===== config.mk =====
export PLATFORM = ihp-sg13g2
export DESIGN_NAME = cntr_mod_flat
export DESIGN_NICKNAME = d
export VERILOG_FILES = /design/src/rtl/cntr_mod_if.sv /design/src/rtl/cntr_mod.sv /design/src/flat_wrapper.sv
export SDC_FILE = /design/constraint.sdc
export NUM_CORES = 1
export LEC_CHECK = 0
export ABC_AREA = 1
export BUFFER_PORTS_ARGS = -buffer_cell sg13g2_buf_1
export CAP_MARGIN = 20
export CORE_MARGIN = 35
export CORE_UTILIZATION = 28
export CTS_BUF_LIST = sg13g2_buf_2 sg13g2_buf_4 sg13g2_buf_8
export DETAILED_ROUTE_END_ITERATION = 8
export GPL_TIMING_DRIVEN = 0
export REMOVE_ABC_BUFFERS = 1
export SLEW_MARGIN = 0
export SYNTH_ARGS = -nofsm -noshare
export SYNTH_HDL_FRONTEND = slang
export SYNTH_SLANG_ARGS = --single-unit

===== constraint.sdc =====
create_clock -name clk -period 2.25 [get_ports clk]
set_clock_uncertainty 0.2 [all_clocks]
set_input_delay 0.5625 -clock clk [delete_from_list [all_inputs] [get_ports clk]]
set_output_delay 0.5625 -clock clk [all_outputs]
set_load 0.005 [all_outputs]

===== src/rtl/cntr_mod_if.sv =====
// cntr_mod_if -- control/data bundle for the cntr_mod counter.
//   master : drives clr, ce, up, ld, din, cmp; observes out, tc, match
//   slave  : the counter side (inputs/outputs reversed)
// Vector fields are [0:WIDTH-1], so bit 0 is the MSB.
interface cntr_mod_if #(parameter int WIDTH = 16);
   logic             clr;
   logic             ce;
   logic             up;
   logic             ld;
   logic [0:WIDTH-1] din;
   logic [0:WIDTH-1] cmp;
   logic [0:WIDTH-1] out;
   logic             tc;
   logic             match;

   modport master (output clr, ce, up, ld, din, cmp, input out, tc, match);
   modport slave  (input clr, ce, up, ld, din, cmp, output out, tc, match);
endinterface


===== src/rtl/cntr_mod.sv =====
// cntr_mod -- parametrised up/down modulo counter with prescaler.
//   clk  : rising-edge clock
//   rst  : asynchronous active-low reset (clears out, tc, prescaler)
//   bus  : cntr_mod_if.slave
//          clr   sync clear (highest priority)
//          ld    sync load of din, clamped to TOP
//          ce    count enable into the prescaler
//          up    direction, sampled only on the step edge
//          cmp   compare value, match = (out == cmp)
//          out   counter value, tc registered terminal-count pulse
// Optional macro CNTR_SAT_EN: boundary steps saturate instead of wrapping.
module cntr_mod #(
   parameter int              WIDTH    = 16,
   parameter longint unsigned MODULUS  = 0,
   parameter int              PRESCALE = 1
) (
   input logic       clk,
   input logic       rst,
   cntr_mod_if.slave bus
);

   localparam logic [63:0] TOP_L = (MODULUS == 64'd0) ? ((64'd1 << WIDTH) - 64'd1)
                                                      : (MODULUS - 64'd1);
   localparam logic [WIDTH-1:0] TOP      = TOP_L[WIDTH-1:0];
   localparam logic [WIDTH-1:0] ONE      = WIDTH'(1);
   localparam logic [15:0]      PRE_LAST = 16'(PRESCALE - 1);

   logic [WIDTH-1:0] cnt_q, cnt_d;
   logic [WIDTH-1:0] din_v, cmp_v;
   logic [15:0]      pre_q, pre_d;
   logic             tc_q, tc_d;
   logic             step;
   logic             at_bound;

   // [0:W-1] with bit 0 as MSB maps value-for-value onto [W-1:0].
   assign din_v = bus.din;
   assign cmp_v = bus.cmp;

   always_comb begin
      cnt_d    = cnt_q;
      pre_d    = pre_q;
      tc_d     = 1'b0;
      step     = 1'b0;
      at_bound = bus.up ? (cnt_q == TOP) : (cnt_q == '0);

      if (bus.clr) begin
         cnt_d = '0;
         pre_d = '0;
      end else if (bus.ld) begin
         cnt_d = (din_v > TOP) ? TOP : din_v;
         pre_d = '0;
      end else if (bus.ce) begin
         if (pre_q == PRE_LAST) begin
            pre_d = '0;
            step  = 1'b1;
         end else begin
            pre_d = pre_q + 16'd1;
         end
      end

      if (step) begin
         // tc marks a step that hit the boundary (wrapped or was blocked).
         tc_d = at_bound;
         if (!at_bound)
            cnt_d = bus.up ? (cnt_q + ONE) : (cnt_q - ONE);
`ifdef CNTR_SAT_EN
         else
            cnt_d = cnt_q;
`else
         else
            cnt_d = bus.up ? '0 : TOP;
`endif
      end
   end

   always_ff @(posedge clk or negedge rst) begin
      if (!rst) begin
         cnt_q <= '0;
         pre_q <= '0;
         tc_q  <= 1'b0;
      end else begin
         cnt_q <= cnt_d;
         pre_q <= pre_d;
         tc_q  <= tc_d;
      end
   end

   assign bus.out   = cnt_q;
   assign bus.tc    = tc_q;
   // cnt_q never exceeds TOP, so a cmp above TOP can never match.
   assign bus.match = (cnt_q == cmp_v);

endmodule


===== src/flat_wrapper.sv =====
// flat-port wrapper written by rule: the top's interface ports become plain ports
module cntr_mod_flat 
#(
   parameter int              WIDTH    = 16,
   parameter longint unsigned MODULUS  = 0,
   parameter int              PRESCALE = 1
)
  (clk, rst, bus_clr, bus_ce, bus_up, bus_ld, bus_din, bus_cmp, bus_out, bus_tc, bus_match);
  cntr_mod_if #(.WIDTH(WIDTH)) bus_i ();
  input logic clk;
  input logic rst;
  input wire logic [$bits(bus_i.clr)-1:0] bus_clr;
  input wire logic [$bits(bus_i.ce)-1:0] bus_ce;
  input wire logic [$bits(bus_i.up)-1:0] bus_up;
  input wire logic [$bits(bus_i.ld)-1:0] bus_ld;
  input wire logic [$bits(bus_i.din)-1:0] bus_din;
  input wire logic [$bits(bus_i.cmp)-1:0] bus_cmp;
  output wire logic [$bits(bus_i.out)-1:0] bus_out;
  output wire logic [$bits(bus_i.tc)-1:0] bus_tc;
  output wire logic [$bits(bus_i.match)-1:0] bus_match;
  assign bus_i.clr = bus_clr;
  assign bus_i.ce = bus_ce;
  assign bus_i.up = bus_up;
  assign bus_i.ld = bus_ld;
  assign bus_i.din = bus_din;
  assign bus_i.cmp = bus_cmp;
  assign bus_out = bus_i.out;
  assign bus_tc = bus_i.tc;
  assign bus_match = bus_i.match;
  cntr_mod #(.WIDTH(WIDTH), .MODULUS(MODULUS), .PRESCALE(PRESCALE)) u_core (.clk(clk), .rst(rst), .bus(bus_i));
endmodule

===== ihp-sg13g2_excerpts/config.mk =====
# From ihp-sg13g2/config.mk (excerpt)
# The design's config.mk overrides what is set with ?=.
export DONT_USE_CELLS += \
sg13g2_lgcp_1 \
sg13g2_sighold \
sg13g2_slgcp_1 \
sg13g2_dfrbp_2
export CORE_MARGIN ?= 17.5
export PLACE_DENSITY ?= 0.65
export MIN_ROUTING_LAYER    ?= Metal2
export MAX_ROUTING_LAYER    ?= Metal5

===== ihp-sg13g2_excerpts/tech.lef =====
# From ihp-sg13g2/lef/sg13g2_tech.lef (excerpt)
LAYER Metal1
  TYPE ROUTING ;
  DIRECTION HORIZONTAL ;
  PITCH 0.42 ;
  WIDTH 0.16 ;
END Metal1
LAYER Metal2
  TYPE ROUTING ;
  DIRECTION VERTICAL ;
  PITCH 0.48 ;
  WIDTH 0.20 ;
END Metal2
LAYER Metal3
  TYPE ROUTING ;
  DIRECTION HORIZONTAL ;
  PITCH 0.42 ;
  WIDTH 0.20 ;
END Metal3
LAYER Metal4
  TYPE ROUTING ;
  DIRECTION VERTICAL ;
  PITCH 0.48 ;
  WIDTH 0.20 ;
END Metal4
LAYER Metal5
  TYPE ROUTING ;
  DIRECTION HORIZONTAL ;
  PITCH 0.42 ;
  WIDTH 0.20 ;
END Metal5
# From ihp-sg13g2/lef/sg13g2_stdcell.lef (excerpt)
SITE CoreSite
  CLASS CORE ;
  SIZE 0.48 BY 3.78 ;
END CoreSite

===== ihp-sg13g2_excerpts/setRC.tcl =====
# From ihp-sg13g2/setRC.tcl (excerpt)
# Resistance in kohm and capacitance in pF, per um of wire. Final timing uses extracted values instead.
set_layer_rc -layer Metal2 -resistance 2.53519E-03 -capacitance 1.69121E-04
set_layer_rc -layer Metal3 -resistance 1.54329E-03 -capacitance 1.82832E-04
set_layer_rc -layer Metal4 -resistance 6.31424E-04 -capacitance 1.66454E-04
set_layer_rc -layer Metal5 -resistance 6.84051E-04 -capacitance 8.57431E-05
set_wire_rc -signal -resistance 2.07259E-03 -capacitance 1.73072E-04
set_wire_rc -clock -resistance 2.48603E-03 -capacitance 1.44812E-04

===== ihp-sg13g2_excerpts/cells.lib =====
/* Parts of the Liberty data used for synthesis and timing (excerpt, values as in the source).
   Cells: for some kinds of gate, the type with the most total area after synthesis of run 1. It
   also covers part of the worst setup path after synthesis of run 1. Delay tables are given for
   some arcs of that path, cut to the rows and columns near its slews and loads. Where several
   tables fit an arc's edges, the slowest sets its delay; tables that set no delay on this path are
   left out. Further tables are examples, with their first few index points only. Everything else is
   left out. */
/* ihp-sg13g2/lib/sg13g2_stdcell_typ_1p20V_25C.lib */
library (sg13g2_stdcell_typ_1p20V_25C) {
  delay_model : table_lookup;
  capacitive_load_unit (1,pf);
  leakage_power_unit : "1pW";
  time_unit : "1ns";
  voltage_unit : "1V";
  nom_temperature : 25;
  nom_voltage : 1.2;
  operating_conditions (sg13g2_stdcell_typ_1p20V_25C) {
    process : 1;
    temperature : 25;
    voltage : 1.2;
  }
  power_lut_template (POWER_7x7ds1) {
    variable_1 : input_transition_time;
    variable_2 : total_output_net_capacitance;
  }
  lu_table_template (TIMING_DELAY_7x7ds1) {
    variable_1 : input_net_transition;
    variable_2 : total_output_net_capacitance;
  }
  power_lut_template (passive_POWER_7x1ds1) {
    variable_1 : input_transition_time;
  }
  cell (sg13g2_a21oi_1) {
    area : 9.072;
    cell_leakage_power : 114.477;
    pin (Y) {
      direction : "output";
      function : "!((A1*A2)+B1)";
    }
    pin (A1) {
      direction : "input";
      capacitance : 0.00301392;
    }
    pin (A2) {
      direction : "input";
      capacitance : 0.00304949;
    }
    pin (B1) {
      direction : "input";
      capacitance : 0.00287829;
    }
  }
  cell (sg13g2_a22oi_1) {
    area : 10.8486;
    pin (Y) {
      direction : "output";
      function : "!((A1*A2)+(B1*B2))";
      timing () {
        related_pin : "B2";
        timing_sense : negative_unate;
        timing_type : combinational;
        when : "(A1 * !A2)";
        cell_rise (TIMING_DELAY_7x7ds1) {
          index_1 ("0.0186, 0.0966");
          index_2 ("0.001, 0.0234");
          values ( \
            "0.0488768, 0.181292", \
            "0.0767183, 0.216653" \
          );
        }
      }
    }
    pin (A1) {
      direction : "input";
      capacitance : 0.00310361;
    }
    pin (A2) {
      direction : "input";
      capacitance : 0.00309569;
    }
    pin (B1) {
      direction : "input";
      capacitance : 0.00303787;
    }
    pin (B2) {
      direction : "input";
      capacitance : 0.00301539;
    }
  }
  cell (sg13g2_buf_8) {
    area : 23.5872;
    pin (X) {
      direction : "output";
      function : "A";
      timing () {
        related_pin : "A";
        timing_sense : positive_unate;
        timing_type : combinational;
        cell_fall (TIMING_DELAY_7x7ds1) {
          index_1 ("0.0186, 0.0966");
          index_2 ("0.001, 0.1872");
          values ( \
            "0.0630408, 0.128584", \
            "0.100198, 0.166951" \
          );
        }
      }
    }
    pin (A) {
      direction : "input";
      capacitance : 0.00856578;
    }
  }
  cell (sg13g2_dfrbpq_1) {
    area : 48.9888;
    cell_leakage_power : 510.516;
    pin (Q) {
      direction : "output";
      function : "IQ";
    }
    pin (CLK) {
      direction : "input";
      capacitance : 0.00276968;
      internal_power () {
        rise_power (passive_POWER_7x1ds1) {
          index_1 ("0.0186, 0.0966, 0.174");
          values ( \
            "0.0110468, 0.0106605, 0.0106869" \
          );
        }
      }
    }
    pin (D) {
      direction : "input";
      capacitance : 0.00141962;
    }
    pin (RESET_B) {
      direction : "input";
      capacitance : 0.00508666;
    }
    ff (IQ,IQN) {
      clear : "RESET_B'";
      clocked_on : "CLK";
      next_state : "D";
    }
  }
  cell (sg13g2_nand2_1) {
    area : 7.2576;
    cell_leakage_power : 81.2456;
    pin (Y) {
      direction : "output";
      function : "!(A*B)";
      internal_power () {
        related_pin : "B";
        rise_power (POWER_7x7ds1) {
          index_1 ("0.0186, 0.0966");
          index_2 ("0.001, 0.0234");
          values ( \
            "0.00191815, 0.00206323", \
            "0.00176814, 0.00192937" \
          );
        }
      }
    }
    pin (A) {
      direction : "input";
      capacitance : 0.00288593;
    }
    pin (B) {
      direction : "input";
      capacitance : 0.00297812;
    }
  }
  cell (sg13g2_nand3b_1) {
    area : 12.7008;
    pin (Y) {
      direction : "output";
      function : "!(!A_N*B*C)";
      timing () {
        related_pin : "B";
        timing_sense : negative_unate;
        timing_type : combinational;
        cell_fall (TIMING_DELAY_7x7ds1) {
          index_1 ("0.0186, 0.0966");
          index_2 ("0.001, 0.0234");
          values ( \
            "0.0562315, 0.19242", \
            "0.0810279, 0.225939" \
          );
        }
      }
    }
    pin (A_N) {
      direction : "input";
      capacitance : 0.00222256;
    }
    pin (B) {
      direction : "input";
      capacitance : 0.00297309;
    }
    pin (C) {
      direction : "input";
      capacitance : 0.00298984;
    }
  }
  cell (sg13g2_nor2_1) {
    area : 7.2576;
    cell_leakage_power : 82.9235;
    pin (Y) {
      direction : "output";
      function : "!(A+B)";
    }
    pin (A) {
      direction : "input";
      capacitance : 0.00304068;
    }
    pin (B) {
      direction : "input";
      capacitance : 0.00291906;
    }
  }
  cell (sg13g2_o21ai_1) {
    area : 9.072;
    pin (Y) {
      direction : "output";
      function : "!((A1+A2)*B1)";
      timing () {
        related_pin : "A1";
        timing_sense : negative_unate;
        timing_type : combinational;
        cell_rise (TIMING_DELAY_7x7ds1) {
          index_1 ("0.0186, 0.0966");
          index_2 ("0.001, 0.0234");
          values ( \
            "0.0668415, 0.223627", \
            "0.0953483, 0.256032" \
          );
        }
      }
    }
    pin (A1) {
      direction : "input";
      capacitance : 0.00337155;
    }
    pin (A2) {
      direction : "input";
      capacitance : 0.0033406;
    }
    pin (B1) {
      direction : "input";
      capacitance : 0.00320963;
    }
  }
  cell (sg13g2_xnor2_1) {
    area : 14.5152;
    cell_leakage_power : 194.767;
    pin (Y) {
      direction : "output";
      function : "!(A^B)";
      timing () {
        related_pin : "A";
        timing_sense : non_unate;
        timing_type : combinational;
        cell_rise (TIMING_DELAY_7x7ds1) {
          index_1 ("0.0186, 0.0966, 0.174");
          index_2 ("0.001, 0.0234");
          values ( \
            "0.0543961, 0.186415", \
            "0.0819378, 0.218583", \
            "0.0990472, 0.246367" \
          );
        }
      }
    }
    pin (A) {
      direction : "input";
      capacitance : 0.00562179;
    }
    pin (B) {
      direction : "input";
      capacitance : 0.00508831;
    }
  }
}

* Cells and area after synthesis of run 1, for the excerpt's cell types *
instances and area
  cell                           count  area (um^2)
  dfrbpq_1                       33     1616.6
  nand2_1                        52     377.4
  a21oi_1                        32     290.3
  xnor2_1                        18     261.3
  nor2_1                         33     239.5
  a22oi_1                        16     173.6
  o21ai_1                        17     154.2
  buf_8                          1      23.6
  nand3b_1                       1      12.7
  types not in the excerpt (20)  153    1424.3
  total                          356    4573.5

* Slew, load and delay along the worst setup path after synthesis of run 1 *
Ideal clock, no wire load.

launch
  kind = in2reg
  arrival at the input port = 0.5625 ns

arcs
  cell      arc    transitions  input transition (ns)  output load (pF)  cell delay (ns)  arrival at the output (ns)
  buf_8     A->X   fall->fall   0.0000                 0.0492            0.0711           0.6336
  xnor2_1   A->Y   fall->rise   0.0332                 0.0113            0.1206           0.7542
  nand2_1   A->Y   rise->fall   0.1308                 0.0064            0.0879           0.8421
  o21ai_1   A1->Y  fall->rise   0.0670                 0.0095            0.1451           0.9872
  nand2b_1  B->Y   rise->fall   0.1360                 0.0032            0.0795           1.0667
  o21ai_1   A2->Y  fall->rise   0.0460                 0.0081            0.1198           1.1865
  xor2_1    B->X   rise->rise   0.1186                 0.0031            0.1244           1.3109
  nand3b_1  B->Y   rise->fall   0.0624                 0.0030            0.0824           1.3934
  a22oi_1   B2->Y  fall->rise   0.0586                 0.0014            0.0657           1.4590

end of the path
  arrival time = 1.4590 ns
  required time = 1.9224 ns
  path slack = 0.4633 ns

==> impl_metrics.json, run 1 <==
{
  "cts_tree": "built",
  "root_buffer": "buf_4",
  "final_layout_size_suffix_gt1_frac": 0.0604,
  "critPathTopFamily": "buffers and inverters",
  "drv_cap": 0,
  "worst_slack_ps": 120,
  "synth_area_leaders": "dfrbpq_1 (35%), nand2_1 (8.3%), a21oi_1 (6.3%)",
  "crit_chain": "buf_1, nor2_2, buf_1, buf_1, inv_1, buf_1, nor2_1, inv_1, nand2_2, nor2b_2, nand3_1, nand2_1, nor2_1",
  "peakVddDrop_v": 0.00327,
  "cts_num_sinks": 33,
  "drtAntennaViolNets": 0,
  "hold_viol": 0,
  "fanout_violations": 0,
  "die_h_um": 198,
  "dr.first_iter.drc_count": 131,
  "hold_path_depth": 2,
  "place_congestion": 0.535,
  "io_pins": 56,
  "critical_path.max_fanout": 8,
  "min_to": "u_core.pre_q[10]",
  "reg2regPathDepth": 8,
  "leakage_uw": 0.677,
  "viasPerCell": 6.02,
  "synth_area_per_cell_sq_um": 12.8,
  "min_from": "u_core.pre_q[10]",
  "pre_cts_ws_ps": -238,
  "wl_per_cell_um": 28.4,
  "max_slew_margin": 0.874,
  "regArea_sq_um": 1620,
  "p_per_area_nw_per_um2": 285,
  "max_stage_delay_ps": 230,
  "die_area_sq_um": 39100,
  "clockBufferDepth": 2,
  "worst_r2r_endpoint": "u_core.bus.out[6]",
  "multi_input_area_sq_um": 2650,
  "totalWireLength_um": 12700,
  "synth_top_cell_by_area": "dfrbpq_1",
  "fp.dieW_um": 198,
  "num_vias": 2690,
  "grt_setup_unrepaired": "false",
  "area_growth_pct": 15.4,
  "hold_class": "flip-flop to flip-flop",
  "ys_ff_latch": 33,
  "drt_first_pass_iters": 4,
  "yosysSeqAreaShare": 0.353,
  "coreArea_sq_um": 15900,
  "synth_warnings": 1,
  "diodes": 0,
  "whs_ps": 142,
  "cp-start-kind": "input port",
  "grt_usage": 0.0433,
  "cp.arrival_ps": 2040,
  "r2r_setup_slack_ps": 460,
  "synthCells": 356,
  "status": "finished clean",
  "period_share": 0.947,
  "syn_area_sq_um": 4570,
  "drc": 0,
  "insertion_delay_ps": 230,
  "tightest_slew_ps": 316,
  "grt_max_degree": 9,
  "synth_cell_type_count": 29,
  "instances_no_fill": 447,
  "fillCellCount": 1091,
  "port_buffers": 55,
  "place_inst": 427,
  "critPathCaptureType": "flip-flop",
  "grt_overflow": 0,
  "initial_core_util": 0.287,
  "antenna_found_initial": 0,
  "clkTransAtPathRegs_ps": 40,
  "worstSetupPathType": "input port to flip-flop",
  "yosysTopAreaCellShare": 0.353,
  "ctsHtreeMaxLevel": 3,
  "setup_viol": 0,
  "crit_top_cell": "buf_1",
  "maxSlewViolCount": 0,
  "rows": 33,
  "first_global_vias": 2706,
  "slowest_stage": "nor2_1",
  "fin_crit_ps": 2130,
  "max_freq_mhz": 469,
  "cts_buffers": 9,
  "grt_pass1_wl_um": 18900,
  "finalNetCount": 480,
  "nWellTaps": 0,
  "worstPathBufferInverterCount": 6,
  "dpl.hpwl_um": 10400,
  "crit_required_ps": 2160,
  "r2r_start": "u_core.bus.out[13]"
}
==> final cells by class <==
class,instances,share of cell area
inverters,42,0.0454
multi-input cells,274,0.502
repair buffers,82,0.114
clock inverters,7,0.00722
flip-flops and latches,33,0.306
clock buffers,9,0.0248
==> per-stage QoR <==
step | area [sq um] | total power (uW) | setup TNS [ps] | utilization
6_report | 5280 | 1500 | 0 | 0.331
5_1_grt | 5280 | 1580 | 0 | 0.331
4_1_cts | 5230 | 1510 | 0 | 0.328
3_5_place_dp | 5060 | 1190 | -2300 | 0.318
3_3_place_gp | 4890 | 1180 | -11780 | 0.307
2_1_floorplan | 4490 | 1070 | 0 | -
==> cells by family (layout without fill, tap and decap cells) <==
| logic type | after synthesis | count (layout) | synth area share |
|---|---|---|---|
| XOR/XNOR | 32 | 32 | 0.102 |
| AO/OA/AOI/OAI | 70 | 70 | 0.150 |
| AND/OR/NAND/NOR | 172 | 172 | 0.325 |
| buffers and inverters | 49 | 140 | 0.0698 |
| flip-flops | 33 | 33 | 0.353 |
==> Yosys cell counts <==
cell type   n
nand2_1    52
nand3b_1    1
o21ai_1    17
and3_1      2
nor2b_2     1
inv_1      39
nand2_2     4
a21o_1      3
a21oi_1    32
nor3_1     18
xor2_1     14
nor3_2      1
nand2b_1    5
nor4_1      9
buf_1       4
nor2b_1     5
dfrbpq_1   33
inv_2       2
nor2_2      5
buf_8       1
nand4_1    15
nor2_1     33
xnor2_1    18
inv_4       1
a22oi_1    16
a221oi_1    2
nand3_1    19
buf_4       2
and2_1      2
==> worst reg2reg max path: stages, from the launching register on <==
cell and delay [ps]:
dfrbpq_1 320, xnor2_1 190, nand3_1 140, o21ai_1 200
nand2b_1 100, o21ai_1 170, xor2_1 170, nand3b_1 100
a22oi_1 80
==> where the power goes <==
group / internal (uW) / switching, uW
clock network: 156 / 159
logic: 126 / 185
registers: 833 / 45.5
total: 1110 / 389
==> per-layer routing <==
layer,wire [um],GRT usage,part of all wire,up-vias
Metal1,-,-,-,1418
Metal2,6500,0.102,0.51,1223
Metal5,0,0,0,-
Metal4,253,0,0.020,0
Metal3,5940,0.0743,0.47,49
==> cells in the final DEF, fill, tap and decap left out, drive strengths merged, types with 15 or more instances in the layout <==
| master | netlist | routed |
|---|---|---|
| nand4 | 15 | 15 |
| nand3 | 19 | 19 |
| a22oi | 16 | 16 |
| a21oi | 32 | 32 |
| nor3 | 19 | 19 |
| nand2 | 56 | 56 |
| dfrbpq | 33 | 33 |
| nor2 | 38 | 38 |
| o21ai | 17 | 17 |
| buf | 7 | 91 |
| inv | 42 | 49 |
| xnor2 | 18 | 18 |
==> worst max path at each step <==
stage | slack, ps | to | start | depth (start not counted)
floorplan | 60 | u_core.bus.out[12] | bus_ld | 6
global placement | -890 | u_core.bus.out[12] | bus_clr | 7
detailed placement | -240 | u_core.bus.out[3] | bus_up | 14
CTS | 8 | u_core.bus.out[3] | bus_up | 14
global route | 10 | u_core.pre_q[15] | bus_clr | 13
finish | 120 | u_core.pre_q[15] | bus_clr | 13
==> flip-flops by register name, summed over array words and instances (netlist names) <==
register	count
u_core.pre_q	16
u_core.bus.tc	1
u_core.bus.out	16
==> what timing repair did <==
action,CTS,global route
resized for setup,0,5
setup buffers,0,4
setup endpoints to repair,0,11
hold endpoints to repair,0,0
hold buffers,0,0
No activity file was read; power rests on OpenSTA's default activity.
==> inputs of run 2 (changes only) <==
SETUP_SLACK_MARGIN = 0.4   (was not set)
==> impl_metrics.json, run 2 (synthesis results as in run 1) <==
{
  "grt_usage": 0.0442,
  "dr.first_iter.drc_count": 158,
  "hold_viol": 0,
  "drv_cap": 0,
  "pre_cts_ws_ps": -238,
  "clkTransAtPathRegs_ps": 40,
  "totalWireLength_um": 13200,
  "crit_chain": "buf_1, inv_1, a22oi_1, nand4_1, nor3_2, buf_2",
  "insertion_delay_ps": 230,
  "final_cell_mix": "buf_1 (81), inv_1 (41), nand2_1 (41)",
  "dpl.hpwl_um": 10400,
  "whs_ps": 142,
  "min_to": "u_core.pre_q[10]",
  "maxSlewViolCount": 0,
  "critical_path.max_fanout": 2,
  "fin_crit_ps": 1930,
  "worst_slack_ps": 316,
  "wl_per_cell_um": 28.4,
  "drt_first_pass_iters": 4,
  "setup_viol": 0,
  "io_pins": 56,
  "grt_overflow": 0,
  "slowest_stage": "nand4_1",
  "peakVddDrop_v": 0.00552,
  "max_stage_delay_ps": 160,
  "cts_buffers": 9,
  "status": "finished clean",
  "port_buffers": 55,
  "die_area_sq_um": 39100,
  "p_per_area_nw_per_um2": 272,
  "worstSetupPathType": "input port to primary output",
  "r2r_start": "u_core.bus.out[14]",
  "grt_pass1_wl_um": 19300,
  "antenna_found_initial": 0,
  "hold_class": "flip-flop to flip-flop",
  "worst_r2r_endpoint": "u_core.bus.out[3]",
  "final_common_cell": "buf_1",
  "tightest_slew_ps": 300,
  "critPathCaptureType": "primary output",
  "diodes": 0,
  "final_layout_size_suffix_gt1_frac": 0.146,
  "r2r_setup_slack_ps": 490,
  "grt_max_degree": 9,
  "first_global_vias": 2731,
  "place_congestion": 0.535,
  "cts_num_sinks": 33,
  "period_share": 0.860,
  "coreArea_sq_um": 15900,
  "num_vias": 2848,
  "rows": 33,
  "postPlaceCellArea_sq_um": 5060,
  "ctsHtreeMaxLevel": 3,
  "initial_core_util": 0.287,
  "fanout_violations": 0,
  "max_slew_margin": 0.880,
  "nWellTaps": 0,
  "leakage_uw": 0.656,
  "root_buffer": "buf_4",
  "cp-start-kind": "input port",
  "crit_required_ps": 1490,
  "clockBufferDepth": 2,
  "drc": 0,
  "finalNetCount": 498,
  "finalSetupTns_ps": 0,
  "grt_setup_unrepaired": "true",
  "cts_tree": "built",
  "viasPerCell": 6.12,
  "area_growth_pct": 26.0,
  "total_power_uw": 1570,
  "design_area_sq_um": 5760,
  "min_from": "u_core.pre_q[10]",
  "cp.arrival_ps": 1170,
  "drtAntennaViolNets": 0,
  "max_freq_mhz": 517,
  "reg2regPathDepth": 12,
  "die_h_um": 198,
  "fp.dieW_um": 198,
  "hold_path_depth": 2
}
==> run 2: repair_timing <==
action,in CTS,in global routing
setup buffers,7,15
endpoints found under the setup margin,29,19
gates resized for setup,33,30
pin swaps,13,27
hold buffers,0,0
==> run 2: metal layers <==
| metal | share of wire | global-route usage | up-vias | routed length, um |
|---|---|---|---|---|
| Metal5 | 0 | 0 | - | 0 |
| Metal1 | - | - | 1457 | - |
| Metal2 | 0.50 | 0.105 | 1291 | 6610 |
| Metal3 | 0.46 | 0.0745 | 100 | 6020 |
| Metal4 | 0.045 | 0 | 0 | 592 |
==> run 2: how the worst max path moves through the flow <==
stage                      startpoint                 end  slack, ps  cells after the start
final                      bus_cmp[0]           bus_match        320                      6
after global routing           bus_up   u_core.bus.out[3]        260                     15
after CTS                 bus_cmp[15]           bus_match        310                      6
after detailed placement       bus_up   u_core.bus.out[3]       -240                     14
after global placement        bus_clr  u_core.bus.out[12]       -890                      7
after floorplan                bus_ld  u_core.bus.out[12]         60                      6
==> run 2: per-stage QoR <==
step	utilization	instances
floorplan	-	349
global placement	0.307	404
detailed placement	0.318	427
CTS	0.343	450
global route	0.362	465
finish	0.362	465
==> run 2: critical path: cells and delay by family <==
kind / cells / cell delay (ps)
simple gates: 2 / 280
buf+inv: 3 / 200
compound gates: 1 / 130
==> run 2: report_power, final <==
| part | switching, uW | internal, uW |
|---|---|---|
| Sequential | 46.3 | 834 |
| Clock | 158 | 156 |
| Combinational | 208 | 165 |
==> run 2: cell type report <==
class                      instances  area (sq um)
fill                            1068         10200
multi-input combinational        274          2740
sequential                        33          1620
timing repair buffer             100           994
inverter                          42           247
clock buffer                       9           131
clock inverter                     7          38.1
==> inputs of run 3 (changes only) <==
clock period = 2 ns   (was 2.25 ns; I/O delays follow)
==> impl_metrics.json, run 3 (synthesis results as in run 1) <==
{
  "max_stage_delay_ps": 190,
  "period_share": 0.932,
  "nWellTaps": 0,
  "cp-start-kind": "input port",
  "io_pins": 56,
  "port_buffers": 55,
  "rows": 33,
  "crit_chain": "buf_16, buf_16, buf_16, xnor2_1, nand3_1, o21ai_1, nand2b_1, o21ai_1, xor2_1, nand3b_1, a22oi_1",
  "slowest_stage": "o21ai_1",
  "place_congestion": 0.535,
  "worst_slack_ps": 136,
  "coreArea_sq_um": 15900,
  "crit_required_ps": 1910,
  "totalWireLength_um": 13800,
  "viasPerCell": 6.04,
  "max_slew_margin": 0.868,
  "finalNetCount": 533,
  "final_layout_size_suffix_gt1_frac": 0.200,
  "worstSetupPathType": "input port to flip-flop",
  "root_buffer": "buf_4",
  "cts_tree": "built",
  "final_cell_mix": "buf_1 (104), inv_1 (39), nand2_1 (39)",
  "insertion_delay_ps": 230,
  "cts_buffers": 9,
  "r2r_start": "u_core.bus.out[13]",
  "grt_usage": 0.0454,
  "fp.dieW_um": 198,
  "critical_path.max_fanout": 6,
  "r2r_setup_slack_ps": 320,
  "grt_overflow": 0,
  "maxSlewViolCount": 0,
  "instances_no_fill": 500,
  "clkTransAtPathRegs_ps": 40,
  "final_common_cell": "buf_1",
  "dr.first_iter.drc_count": 214,
  "pre_cts_ws_ps": -426,
  "die_h_um": 198,
  "grt_pass1_wl_um": 19800,
  "hold_class": "flip-flop to flip-flop",
  "reg2regPathDepth": 8,
  "whs_ps": 144,
  "drv_cap": 0,
  "dpl.hpwl_um": 10400,
  "cp.arrival_ps": 1770,
  "crit_top_cell": "buf_16",
  "holdBufCountCts": 0,
  "wl_per_cell_um": 27.5,
  "fin_crit_ps": 1860,
  "place_inst": 427,
  "die_area_sq_um": 39100,
  "ctsHtreeMaxLevel": 3,
  "total_power_uw": 1810,
  "fanout_violations": 0,
  "num_vias": 3021,
  "grt_setup_unrepaired": "true",
  "min_to": "u_core.pre_q[10]",
  "min_from": "u_core.pre_q[10]",
  "p_per_area_nw_per_um2": 292,
  "tightest_slew_ps": 331,
  "leakage_uw": 0.636,
  "drt_first_pass_iters": 4,
  "critPathCaptureType": "flip-flop",
  "cts_num_sinks": 33,
  "worst_r2r_endpoint": "u_core.bus.out[6]",
  "first_global_vias": 2853,
  "peakVddDrop_v": 0.00279,
  "status": "finished clean",
  "hold_viol": 0,
  "clockBufferDepth": 2,
  "grt_max_degree": 9,
  "max_freq_mhz": 537,
  "fillCellCount": 1047,
  "antenna_found_initial": 0,
  "setup_viol": 0,
  "drc": 0,
  "initial_core_util": 0.287,
  "hold_path_depth": 2,
  "area_growth_pct": 35.6,
  "diodes": 0,
  "drtAntennaViolNets": 0
}
==> run 3: what timing repair did <==
action | CTS | global route
resized for setup | 65 | 40
setup endpoints to repair | 31 | 29
pin swaps | 28 | 31
setup buffers | 31 | 26
==> run 3: power breakdown <==
part	internal (uW)	total (uW)	switching, uW
logic	214	460	245
registers	943	994	50.9
clock network	175	357	182
==> run 3: routing by layer <==
layer	part of all wire	track usage	routed length (um)
Metal2	0.51	0.110	6960
Metal3	0.44	0.0753	6120
Metal4	0.050	0	693
Metal5	0	0	0
==> run 3: area by class of cell <==
cell class / instances / area (sq um) / share of cell area
Timing Repair Buffer: 135 / 1370 / 0.220
Inverter: 42 / 254 / 0.0410
Clock inverter: 7 / 38.1 / 0.00614
Sequential cell: 33 / 1640 / 0.264
Multi-Input combinational cell: 274 / 2780 / 0.448
Clock buffer: 9 / 131 / 0.0211
==> run 3: worst max-delay path: cells and delay by family <==
family	cells	cell delay, ps
AO/OA/AOI/OAI	3	430
buffers and inverters	3	200
AND/OR/NAND/NOR	3	350
XOR/XNOR	2	280
==> run 3: per-stage QoR <==
stage               utilization  TNS [ps]  area [sq um]
CTS                       0.361         0          5760
global placement          0.307    -17070          4890
floorplan                     -      -616          4490
global route              0.389         0          6200
detailed placement        0.318     -7170          5060
finish                    0.389         0          6200
==> run 3: how the worst max path moves through the flow <==
stage,start,end,cells past startpoint
2_1_floorplan,bus_ld,u_core.bus.out[12],6
3_3_place_gp,bus_clr,u_core.bus.out[12],7
3_5_place_dp,bus_up,u_core.bus.out[3],14
4_1_cts,bus_cmp[1],bus_match,6
5_1_grt,bus_up,u_core.bus.out[2],12
6_report,bus_up,u_core.bus.out[6],11
